[config.mk]
export PLATFORM = ihp-sg13g2
export DESIGN_NAME = mem_arb
export DESIGN_NICKNAME = d
export VERILOG_FILES = /design/src/rtl/mem_arb.sv
export SDC_FILE = /design/constraint.sdc
export NUM_CORES = 1
export LEC_CHECK = 0
export ABC_AREA = 1
export BUFFER_PORTS_ARGS = -buffer_cell sg13g2_buf_2
export CAP_MARGIN = 20
export CELL_PAD_IN_SITES_DETAIL_PLACEMENT = 1
export CELL_PAD_IN_SITES_GLOBAL_PLACEMENT = 1
export CORE_MARGIN = 17
export CORE_UTILIZATION = 39
export CTS_CLUSTER_SIZE = 5
export DETAILED_ROUTE_END_ITERATION = 8
export PLACE_DENSITY = 0.8
export REMOVE_ABC_BUFFERS = 1
export SYNTH_ARGS = -nofsm -noshare
export SYNTH_HDL_FRONTEND = slang
export SYNTH_SLANG_ARGS = --single-unit
[constraint.sdc]
create_clock -name clk -period 1.1 [get_ports clk]
set_input_delay 0.11 -clock clk [delete_from_list [all_inputs] [get_ports clk]]
set_output_delay 0.11 -clock clk [all_outputs]
set_load 0.03 [all_outputs]
[src/rtl/mem_arb.sv]
// mem_arb: shares one single-port memory between instruction fetch and
// the LSU; one transaction at a time, data first, bounded fetch starvation.
// Ports: clk/rst; fetch req/addr -> ack/err/rdata; data req/we/be/addr/wdata
// -> ack/err/rdata; registered mem_* command, mem_rdata/mem_ready back.
module mem_arb #(
  parameter int ADDR_W         = 32,
  parameter int DATA_W         = 32,
  parameter int MAX_DATA_BURST = 4,
  parameter int TIMEOUT        = 16
) (
  input  logic                clk,
  input  logic                rst,
  input  logic                if_req,
  input  logic [ADDR_W-1:0]   if_addr,
  output logic                if_ack,
  output logic                if_err,
  output logic [DATA_W-1:0]   if_rdata,
  input  logic                d_req,
  input  logic                d_we,
  input  logic [DATA_W/8-1:0] d_be,
  input  logic [ADDR_W-1:0]   d_addr,
  input  logic [DATA_W-1:0]   d_wdata,
  output logic                d_ack,
  output logic                d_err,
  output logic [DATA_W-1:0]   d_rdata,
  output logic                mem_req,
  output logic                mem_we,
  output logic [DATA_W/8-1:0] mem_be,
  output logic [ADDR_W-1:0]   mem_addr,
  output logic [DATA_W-1:0]   mem_wdata,
  input  logic [DATA_W-1:0]   mem_rdata,
  input  logic                mem_ready
);

  localparam logic [1:0] S_IDLE = 2'd0;
  localparam logic [1:0] S_BUSY = 2'd1;
  localparam logic [1:0] S_RESP = 2'd2;

  localparam int SW = $clog2(MAX_DATA_BURST + 1);
  localparam int WW = $clog2(TIMEOUT + 1);
  localparam logic [SW-1:0] STREAK_MAX = SW'(MAX_DATA_BURST);
  localparam logic [WW-1:0] WAIT_LAST  = WW'(TIMEOUT - 1);

  logic [1:0]    state;
  logic          owner_d;
  logic          err_q;
  logic [SW-1:0] streak;
  logic [WW-1:0] wait_cnt;
  logic          grant_any;
  logic          grant_d;

  // Data wins unless fetch has already waited through a full data burst.
  always_comb begin
    grant_any = if_req | d_req;
    grant_d   = d_req & ~(if_req & (streak == STREAK_MAX));
  end

  assign mem_req = (state == S_BUSY);
  assign if_ack  = (state == S_RESP) & ~owner_d;
  assign d_ack   = (state == S_RESP) &  owner_d;
  assign if_err  = if_ack & err_q;
  assign d_err   = d_ack  & err_q;

  always_ff @(posedge clk) begin
    if (rst) begin
      state     <= S_IDLE;
      owner_d   <= 1'b0;
      err_q     <= 1'b0;
      streak    <= '0;
      wait_cnt  <= '0;
      mem_we    <= 1'b0;
      mem_be    <= '0;
      mem_addr  <= '0;
      mem_wdata <= '0;
      if_rdata  <= '0;
      d_rdata   <= '0;
    end else begin
      case (state)
        S_IDLE: begin
          if (!if_req) streak <= '0;
          if (grant_any) begin
            state    <= S_BUSY;
            owner_d  <= grant_d;
            wait_cnt <= '0;
            if (grant_d) begin
              mem_we    <= d_we;
              mem_be    <= d_be;
              mem_addr  <= d_addr;
              mem_wdata <= d_wdata;
              if (if_req && streak != STREAK_MAX)
                streak <= streak + 1'b1;
            end else begin
              mem_we    <= 1'b0;
              mem_be    <= '1;
              mem_addr  <= if_addr;
              mem_wdata <= '0;
              streak    <= '0;
            end
          end
        end
        S_BUSY: begin
          if (mem_ready) begin
            state <= S_RESP;
            err_q <= 1'b0;
            if (owner_d) d_rdata  <= mem_we ? '0 : mem_rdata;
            else         if_rdata <= mem_rdata;
          end else if (wait_cnt == WAIT_LAST) begin
            state <= S_RESP;
            err_q <= 1'b1;
            if (owner_d) d_rdata  <= '0;
            else         if_rdata <= '0;
          end else begin
            wait_cnt <= wait_cnt + 1'b1;
          end
        end
        S_RESP:  state <= S_IDLE;
        default: state <= S_IDLE;
      endcase
    end
  end

endmodule

==> results.cfg, run 1 <==
[worst_setup_path]
setup.worst_path.class = reg2reg
setup.worst_path.end_class = flip-flop
regToRegSetupSlack_ns = -0.21
number_of_cell_instances_on_the_worst_register_to_register_path = 9
timing.critical_path.slowest_stage_cell = dfrbpq_2
timing.critical_path.from_type = flip-flop
cp_data_arrival_time_ns = 1.56
cp_max_fo = 8
path_cells = nand2_2 > nor2b_2 > nand3_1 > nand2_2 > buf_2 > buf_4 > nand4_1 > nand2_1 > nor2_2
worstReg2RegEnd = if_rdata[11]$_SDFFE_PP0P_
critical-path-max-stage-delay_ns = 0.20
worstPathRequired_ns = 1.35
timing.critical_path.mode_cell = nand2_2
r2r_start = wait_cnt[1]$_SDFFE_PP0P_

[synth]
synth_compound_gate_area_share = 0.112
synth.cell_area_mm2 = 0.0128
synth_warnings = 1
mean_syn_cell_area_um2 = 15.6
muxShareOfSynthArea = 0
synth.top_cells.by_area = dfrbpq_1 55%, nor2_1 9.4%, nand2_1 8.0%, nand4_1 5.7%, a21oi_1 5.4%
seq_area_frac_synth = 0.553
synth_cells = 825
synth.lib_cells_used.distinct = 22
synth_xor_xnor_area_share = 0.00113
synth.top_cell.area_share = 0.553
combinational_family_with_the_most_area_after_synthesis = simple AND/OR/NAND/NOR gates
synth_simple_gate_area_frac = 0.270
synth.ff_latch_count = 145
yosys.area.top_type = dfrbpq_1

[clock_tree]
clk_transition_reported_paths_ns = 0.03
clock_sinks = 145
tritoncts.num_buffers = 49
clk_root_buffer_cell = buf_8
cts-root-to-sink-buffers = 3
cts_tree = done
insertion_delay_of_the_later_clocked_pin_in_the_worst_skew_pair_ns = 0.37
cts_max_level = 5

[die]
floorplan.die.width_um = 215
initial_utilization = 0.399
placement_rows = 47
pin_count = 276
floorplan.tapcells = 0
die_area_mm2 = 0.0464
die_height_um = 215
core_area_mm2 = 0.0321

[global_routing]
number_of_antenna_violations_at_the_first_check_in_global_routing = 0
grt_max_degree = 17
grt_pass1_vias = 9160
grt_remaining_overflow = 0
gr-usage-all-layers = 0.136
global_route_wire_length_before_repair_mm = 70.8

[place]
preCtsSetupSlack_ns = -0.0634
globalplace.congestion = 0.619
placement.io_buffers = 275
dpl.hpwl_mm = 30.3

[final_layout]
most_frequent_cells_in_the_layout = 300 x buf_2, 145 x tiehi, 137 x nand2_1, 137 x dfrbpq_1, 102 x dlygate4sd3_1
mostFrequentLayoutCell = buf_2
nets = 1639
num_antenna_cells = 0
sequential_cell_area_mm2 = 0.00712
syn2layout_area_growth_pct = 72.3
fillerInstances = 2108
post_route_cells_drive_above_1_share = 0.363
multi_input_comb_area_mm2 = 0.00539
final_core_utilization = 0.688

[timing]
final-setup-viol-count = 138
fin_hold_ws_ns = 0.0310
timing.fmax_mhz = 765
worst_tran_pin_value_ns = 0.233
fanout_violations = 1
finalHoldViolCount = 0
postLayoutSetupSlackWorst_ns = -0.207
worst_clock_skew_ns = 0.00832
slew_violations = 0
maxSlewHeadroom = 0.907
min_period_ns = 1.31
rsz_0062_raised_after_global_routing = yes
timing.final.crit_share = 1.19
final.setup.tns_ns = -9.63

[worst_hold_path]
min_path_type = in2reg
hold_depth = 3
timing.hold.worst.start = if_addr[11]
worstHoldEndpoint = mem_addr[11]$_SDFFE_PP0P_

[drt]
first_pass_iters = 5
totalWireLength_mm = 57.1
routed_wire_length_per_instance_um = 37.7
num_vias = 9239
drc_errors = 0
post_drt_via_cell_ratio = 6.10
drt_first_iter_violations = 765
final_antenna_net_count = 0

[job]
maxCapViolCount = 0

[power]
static_leakage_nw = 642
power_density_mw_per_mm2 = 763
irDropWorstVdd_uv = 9410

[run_status]
violations = max-fanout violations, negative setup slack
status = finished with violations
[where the power goes]
part | switching (mW) | internal [mW] | total [mW]
clock network | 2.10 | 4.35 | 6.45
registers | 0.180 | 7.56 | 7.74
logic | 1.53 | 1.15 | 2.68
total | 3.81 | 13.1 | 16.9
[state kept, by name, summed over array words and instances, names as in the netlist]
signal / count
d_rdata: 32
if_rdata: 32
mem_addr: 32
mem_wdata: 32
wait_cnt: 5
mem_be: 4
streak: 3
state: 2
err_q: 1
mem_we: 1
owner_d: 1
[synth_stat cells]
library cell  number
nor2_1           167
dfrbpq_1         145
nand2_1          142
a21oi_1           77
nand4_1           67
buf_1             53
o21ai_1           41
nand3_1           38
a22oi_1           33
inv_1             19
buf_2             18
buf_8              6
nor3_1             4
nand2_2            3
nor2_2             3
and2_1             2
nor2b_1            2
a221oi_1           1
inv_2              1
nor2b_2            1
tiehi              1
xnor2_1            1
[critical path: cells and delay by family, from the launching register on]
kind / cells / cell delay, ns
buffers and inverters: 2 / 0.31
AND/OR/NAND/NOR: 7 / 0.67
flip-flops: 1 / 0.20
[per-layer routing]
metal,vias up,wire [um],GRT usage,share of wire
Metal1,4140,-,-,-
Metal2,4571,27800,0.326,0.49
Metal3,514,24800,0.223,0.43
Metal4,14,4240,0.00733,0.074
Metal5,-,258,0.000456,0.0045
[timing repair]
item	4_1_cts	5_1_grt
endpoints found under the setup margin	73	147
gates resized for setup	29	211
pin swaps	7	61
hold endpoints to repair	72	0
hold buffers	103	0
setup buffers	11	21
[worst max-delay path by stage]
stage,slack [ns],to,cells after the start,from
2_1_floorplan,-2.10,mem_wdata[0]$_SDFFE_PP0P_,4,d_req
3_3_place_gp,-0.004,if_rdata[6]$_SDFFE_PP0P_,9,wait_cnt[1]$_SDFFE_PP0P_
3_5_place_dp,-0.06,if_rdata[4]$_SDFFE_PP0P_,9,wait_cnt[1]$_SDFFE_PP0P_
4_1_cts,-0.01,if_rdata[13]$_SDFFE_PP0P_,10,wait_cnt[0]$_SDFFE_PP0P_
5_1_grt,-0.25,if_rdata[11]$_SDFFE_PP0P_,9,wait_cnt[0]$_SDFFE_PP0P_
6_report,-0.21,if_rdata[11]$_SDFFE_PP0P_,9,wait_cnt[1]$_SDFFE_PP0P_
[cell type report]
type,count,share of cell area
tie cells,145,0.0476
inverters,20,0.00607
flip-flops and latches,145,0.322
repair buffers,558,0.309
clock inverters,15,0.00369
multi-input cells,582,0.244
clock buffers,49,0.0680
[cells by family (layout without fill, tap and decap cells)]
logic type / count (synthesis) / after routing
xor gates and xnor gates: 1 / 1
buffers and inverters: 97 / 642
AOI/OAI and AO/OA: 152 / 152
DFF: 145 / 145
and+or+nand+nor: 429 / 429
other: 1 / 145
[per-stage QoR]
| stage | cell area (um2) | power (mW) | instances |
|---|---|---|---|
| after CTS | 20800 | 16.1 | 1493 |
| after detailed placement | 17300 | 9.57 | 1315 |
| after floorplan | 13200 | 8.64 | 892 |
| after global routing | 22100 | 17.3 | 1514 |
| after global placement | 17300 | 9.53 | 1315 |
| final | 22100 | 16.9 | 1514 |
Note: power is estimated with default switching activity, not from simulation.
==> run 2: changes to the inputs <==
CORE_UTILIZATION = 40   (was 39)
CTS_BUF_LIST = sg13g2_buf_8   (was not set)
PLACE_DENSITY = 0.82   (was 0.8)
RECOVER_POWER = 50   (was not set)
==> run 2 against run 1 <==
Against the previous run:
- the flow still finishes with violations (max-fanout violations, negative setup slack)
- maximum frequency grew 11%
- first-iteration DRC count grew 7.5%
- non-clock buffer count shrank 49
- die area shrank 2.1%
- sequential power is essentially flat
- hold slack lost 0.0059 ns
- sequential share of layout area grew 2.4 points
- final area shrank 7.1%
- routed wire length shrank 8.0%
- critical path type unchanged
==> results.cfg, run 2 (synthesis gave the netlist of run 1 again) <==
[drt]
drc_errors = 0
totalWireLength_mm = 52.6
first_pass_iters = 5
topRoutingLayerUsed = Metal5
detail_route.wirelength.metal2_mm = 26.8
post_drt_via_cell_ratio = 6.06
drt_first_iter_violations = 822
final_antenna_net_count = 0
metal4_length_mm = 3.63
wl_metal3_mm = 22.1
routed_wire_length_per_instance_um = 35.9
num_vias = 8884

[worst_setup_path]
path_cells = inv_1 > nand4_1 > nand2_2 > buf_1 > buf_2 > a21oi_1 > a21oi_1
number_of_cell_instances_on_the_worst_register_to_register_path = 7
critical-path-max-stage-delay_ns = 0.19
cp_data_arrival_time_ns = 1.34
worstPathRequired_ns = 1.26
timing.critical_path.slowest_stage_cell = dfrbpq_1
setup.worst_path.end_class = flip-flop
timing.critical_path.from_type = flip-flop
cp_max_fo = 5
setup.worst_path.class = reg2reg
timing.critical_path.mode_cell = a21oi_1

[global_routing]
grt_pass1_vias = 8664
grt_max_degree = 17
number_of_antenna_violations_at_the_first_check_in_global_routing = 0
global_route_wire_length_before_repair_mm = 67.6
grt_remaining_overflow = 0
gr-usage-all-layers = 0.133

[place]
dpl.hpwl_mm = 30.5
postPlaceCellArea_mm2 = 0.0172
numPlacedInstances = 1309
globalplace.congestion = 0.645
placement.io_buffers = 275

[die]
die_height_um = 213
pin_count = 276
placement_rows = 46
die_area_mm2 = 0.0454
core_area_mm2 = 0.0310
floorplan.die.width_um = 213
initial_utilization = 0.413
floorplan.tapcells = 0

[final_layout]
nets = 1590
syn2layout_area_growth_pct = 60.1
sequential_cell_area_mm2 = 0.00711
final_core_utilization = 0.662
mostFrequentLayoutCell = buf_2
fillerInstances = 2064
num_antenna_cells = 0
multi_input_comb_area_mm2 = 0.00534
instances_no_fill = 1465
most_frequent_cells_in_the_layout = 203 x buf_2, 179 x buf_1, 145 x tiehi
post_route_cells_drive_above_1_share = 0.297
design_area_mm2 = 0.0206

[timing]
postLayoutSetupSlackWorst_ns = -0.0750
rsz_0062_raised_after_global_routing = yes
maxSlewHeadroom = 0.901
worst_clock_skew_ns = 0.0108
finalHoldViolCount = 0
timing.fmax_mhz = 851
timing.final.crit_share = 1.07
slew_violations = 0
fanout_violations = 1
worst_tran_pin_value_ns = 0.249
final-setup-viol-count = 72
min_period_ns = 1.18

[power]
switching_power_mw = 3.53
switching_power_share_of_the_total = 0.230
irDropWorstVdd_uv = 17000
seqPwrFrac = 0.504
p_clk_frac = 0.340
comb_power_share = 0.156
power_density_mw_per_mm2 = 747
p_int_mw = 11.8
static_leakage_nw = 652

[clock_tree]
insertion_delay_of_the_later_clocked_pin_in_the_worst_skew_pair_ns = 0.32
clock_sinks = 145
cts_tree = done
cts_max_level = 5
tritoncts.num_buffers = 49
clk_root_buffer_cell = buf_8
clk_transition_reported_paths_ns = 0.03
cts-root-to-sink-buffers = 3

[run_status]
status = finished with violations
violations = max-fanout violations, negative setup slack

[worst_hold_path]
min_path_type = in2reg
hold_depth = 3

[job]
maxCapViolCount = 0
==> run 2: cell types whose count changed in the layout (fill, tap and decap cells not counted), sizes merged <==
| cell | before | now |
|---|---|---|
| buf | 504 | 492 |
| dlygate4sd2 | 1 | 0 |
| dlygate4sd3 | 102 | 66 |
==> run 2: repair_timing <==
action | 4_1_cts | 5_1_grt
pin swaps | 9 | 62
hold endpoints to repair | 66 | 0
gates resized for setup | 22 | 158
setup buffers | 7 | 23
hold buffers | 66 | 0
setup endpoints to repair | 57 | 135
==> run 2: worst paths after layout <==
kind                             from                         to  slack [ns]
min                       if_addr[11]  mem_addr[11]$_SDFFE_PP0P_        0.03
min reg2reg  d_rdata[14]$_SDFFE_PP0P_   d_rdata[14]$_SDFFE_PP0P_        0.29
max reg2reg    streak[1]$_SDFFE_PP0P_  mem_addr[29]$_SDFFE_PP0P_       -0.08
max            streak[1]$_SDFFE_PP0P_  mem_addr[29]$_SDFFE_PP0P_       -0.08
==> run 2: layout make-up <==
cell class | count | area share
flip-flops and latches | 145 | 0.346
repair buffers | 509 | 0.276
multi-input cells | 582 | 0.260
clock buffers | 49 | 0.0562
tie cells | 145 | 0.0512
inverters | 20 | 0.00636
clock inverters | 15 | 0.00397
==> run 2: through the flow <==
stage / hold slack [ns] / setup WS, ns / TNS [ns] / power (mW)
2_1_floorplan: 0.163 / -2.10 / -253.03 / 8.64
3_3_place_gp: 0.285 / 0.0119 / 0 / 9.54
3_5_place_dp: 0.291 / -0.0558 / -0.688 / 9.59
4_1_cts: 0.000823 / -0.0663 / -0.109 / 14.8
5_1_grt: 0.000873 / -0.144 / -7.35 / 15.7
6_report: 0.0252 / -0.0750 / -1.69 / 15.4
==> run 2: critical path, delay by kind of cell (launching register included) <==
kind,cells,cell delay [ns]
and+or+nand+nor,2,0.24
AOI/OAI and AO/OA,2,0.29
DFF,1,0.19
buffers and inverters,3,0.31
==> run 2: power by group through the flow <==
stage	registers (mW)	logic (mW)	clock network (mW)
3_3_place_gp	7.73	1.81	0
5_1_grt	7.75	2.53	5.46
3_5_place_dp	7.74	1.85	0
6_report	7.73	2.40	5.22
2_1_floorplan	8.00	0.644	0
4_1_cts	7.69	2.05	5.07
==> run 2: metal layers <==
layer,up-vias,track usage
Metal4,16,0.00466
Metal5,-,0
Metal3,489,0.209
Metal1,4044,-
Metal2,4335,0.332
==> run 3: changes to the inputs <==
CORE_UTILIZATION = 39   (was 40)
CTS_BUF_LIST = not set   (was sg13g2_buf_8)
PLACE_DENSITY = 0.8   (was 0.82)
==> run 3 against run 2 <==
Against the previous run:
- the flow still finishes with violations (max-fanout violations, negative setup slack)
- routed wire length grew 8.5%
- die area is 2.2% higher
- clock skew is 0.0019 ns lower
- count of clock-buffer cells in the layout stayed put
- critical path depth increased by 2
- flip-flop and latch count did not move
- setup slack got worse by 0.13 ns
- first-iteration DRC count grew 3.6%
- hold slack improved by 0.0074 ns
- maximum frequency down 10%
==> results.cfg, run 3 (synthesis gave the netlist of run 1 again) <==
[drt]
totalWireLength_mm = 57.1
final_antenna_net_count = 0
wl_metal3_mm = 24.8
drc_errors = 0
detail_route.wirelength.metal2_mm = 27.9
routed_wire_length_per_instance_um = 37.7
num_vias = 9258
metal4_length_mm = 4.16
first_pass_iters = 5
drt_first_iter_violations = 852
post_drt_via_cell_ratio = 6.11

[die]
die_area_mm2 = 0.0464
die_height_um = 215
core_area_mm2 = 0.0321
floorplan.die.width_um = 215
floorplan.tapcells = 0
pin_count = 276
placement_rows = 47
initial_utilization = 0.399

[global_routing]
grt_max_degree = 17
grt_pass1_vias = 9160
grt_remaining_overflow = 0
global_route_wire_length_before_repair_mm = 70.8
gr-usage-all-layers = 0.136
number_of_antenna_violations_at_the_first_check_in_global_routing = 0

[final_layout]
sequential_cell_area_mm2 = 0.00712
multi_input_comb_area_mm2 = 0.00539
fillerInstances = 2131
num_antenna_cells = 0
mostFrequentLayoutCell = buf_2
design_area_mm2 = 0.0220
post_route_cells_drive_above_1_share = 0.310
syn2layout_area_growth_pct = 71.1
instances_no_fill = 1514
final_core_utilization = 0.683
most_frequent_cells_in_the_layout = 219 x buf_2, 164 x buf_1, 145 x tiehi
nets = 1639

[timing]
timing.fmax_mhz = 764
rsz_0062_raised_after_global_routing = yes
fanout_violations = 1
timing.final.crit_share = 1.19
finalHoldViolCount = 0
worst_clock_skew_ns = 0.00892
slew_violations = 0
postLayoutSetupSlackWorst_ns = -0.208
maxSlewHeadroom = 0.909
worst_tran_pin_value_ns = 0.228
min_period_ns = 1.31
final-setup-viol-count = 135

[worst_setup_path]
worstPathRequired_ns = 1.35
r2r_start = wait_cnt[1]$_SDFFE_PP0P_
path_cells = nand2_2 > nor2b_2 > nand3_1 > nand2_2 > buf_2 > buf_4 > nand4_1 > nand2_1 > nor2_2
regToRegSetupSlack_ns = -0.21
critical-path-max-stage-delay_ns = 0.20
crit_family = simple AND/OR/NAND/NOR gates
timing.critical_path.mode_cell = nand2_2
cp.buffers_inverters = 2
setup.worst_path.class = reg2reg
crit_start = wait_cnt[1]$_SDFFE_PP0P_
cp_max_fo = 8
worstReg2RegEnd = if_rdata[11]$_SDFFE_PP0P_
timing.critical_path.slowest_stage_cell = dfrbpq_2
number_of_cell_instances_on_the_worst_register_to_register_path = 9
timing.critical_path.from_type = flip-flop
cp_data_arrival_time_ns = 1.56
setup.worst_path.end_class = flip-flop

[place]
postPlaceCellArea_mm2 = 0.0173
numPlacedInstances = 1315
dpl.hpwl_mm = 30.3
globalplace.congestion = 0.619
placement.io_buffers = 275

[job]
maxCapViolCount = 0

[clock_tree]
insertion_delay_of_the_later_clocked_pin_in_the_worst_skew_pair_ns = 0.37
clock_sinks = 145
cts_tree = done
cts-root-to-sink-buffers = 3
tritoncts.num_buffers = 49
clk_transition_reported_paths_ns = 0.03
cts_max_level = 5
clk_root_buffer_cell = buf_8

[power]
static_leakage_nw = 645
power_density_mw_per_mm2 = 766
irDropWorstVdd_uv = 9450
finalPower_mw = 16.8

[worst_hold_path]
hold_depth = 3
timing.hold.worst.start = if_addr[11]
min_path_type = in2reg
worstHoldEndpoint = mem_addr[11]$_SDFFE_PP0P_

[run_status]
status = finished with violations
violations = max-fanout violations, negative setup slack
## run 3: changes by cell type in the layout (fill, tap and decap cells not counted), moves of 3 or more
| cell | previous run | this run |
|---|---|---|
| buf_16 | 8 | 28 |
| buf_1 | 179 | 164 |
| nor2_2 | 90 | 71 |
| nand2_1 | 140 | 137 |
| buf_4 | 17 | 14 |
| a21oi_1 | 63 | 44 |
| buf_8 | 85 | 79 |
| dlygate4sd3_1 | 66 | 102 |
| inv_4 | 1 | 4 |
| a21oi_2 | 14 | 33 |
| nand2_2 | 5 | 8 |
| buf_2 | 203 | 219 |
| nor2_1 | 80 | 99 |
## run 3: final cells by class
cell class                      count  share of cell area
Sequential cell                   145               0.324
Timing Repair Buffer              558               0.305
Multi-Input combinational cell    582               0.245
Clock buffer                       49              0.0685
Tie cell                          145              0.0479
Inverter                           20             0.00611
Clock inverter                     15             0.00372
## run 3: layer usage
layer,share of wire,up-vias,GRT usage
Metal1,-,4139,-
Metal2,0.49,4564,0.326
Metal3,0.43,534,0.223
Metal4,0.073,21,0.00733
Metal5,0.0038,-,0.000456
## run 3: repair_timing
action | CTS | global route
endpoints found under the hold margin | 72 | 0
resized for setup | 29 | 211
setup buffers | 11 | 21
pin swaps | 7 | 61
hold buffers | 103 | 0
setup endpoints to repair | 73 | 147
## run 3: stage by stage
stage          setup TNS [ns]  setup slack [ns]  hold slack [ns]
3_3_place_gp         -0.00645          -0.00398            0.281
3_5_place_dp            -1.21           -0.0634            0.285
4_1_cts               -0.0791           -0.0147          0.00417
2_1_floorplan         -253.03             -2.10            0.163
5_1_grt                -17.03            -0.250           0.0333
6_report                -9.01            -0.208           0.0325
## run 3: where the power goes
group          switching, mW  internal (mW)  total [mW]
registers              0.176           7.56        7.74
logic                   1.53           1.11        2.64
clock network           2.10           4.35        6.45
## run 3: worst min-delay path, delay by kind of cell
kind                   cells  cell delay, ns
buffers and inverters      1            0.06
AO/OA/AOI/OAI              2            0.19
## run 3: worst max path at each step
stage / cells after the start / to / slack [ns]
floorplan: 4 / mem_wdata[0]$_SDFFE_PP0P_ / -2.10
global placement: 9 / if_rdata[6]$_SDFFE_PP0P_ / -0.004
detailed placement: 9 / if_rdata[4]$_SDFFE_PP0P_ / -0.06
CTS: 10 / if_rdata[13]$_SDFFE_PP0P_ / -0.01
global route: 9 / if_rdata[11]$_SDFFE_PP0P_ / -0.25
finish: 9 / if_rdata[11]$_SDFFE_PP0P_ / -0.21
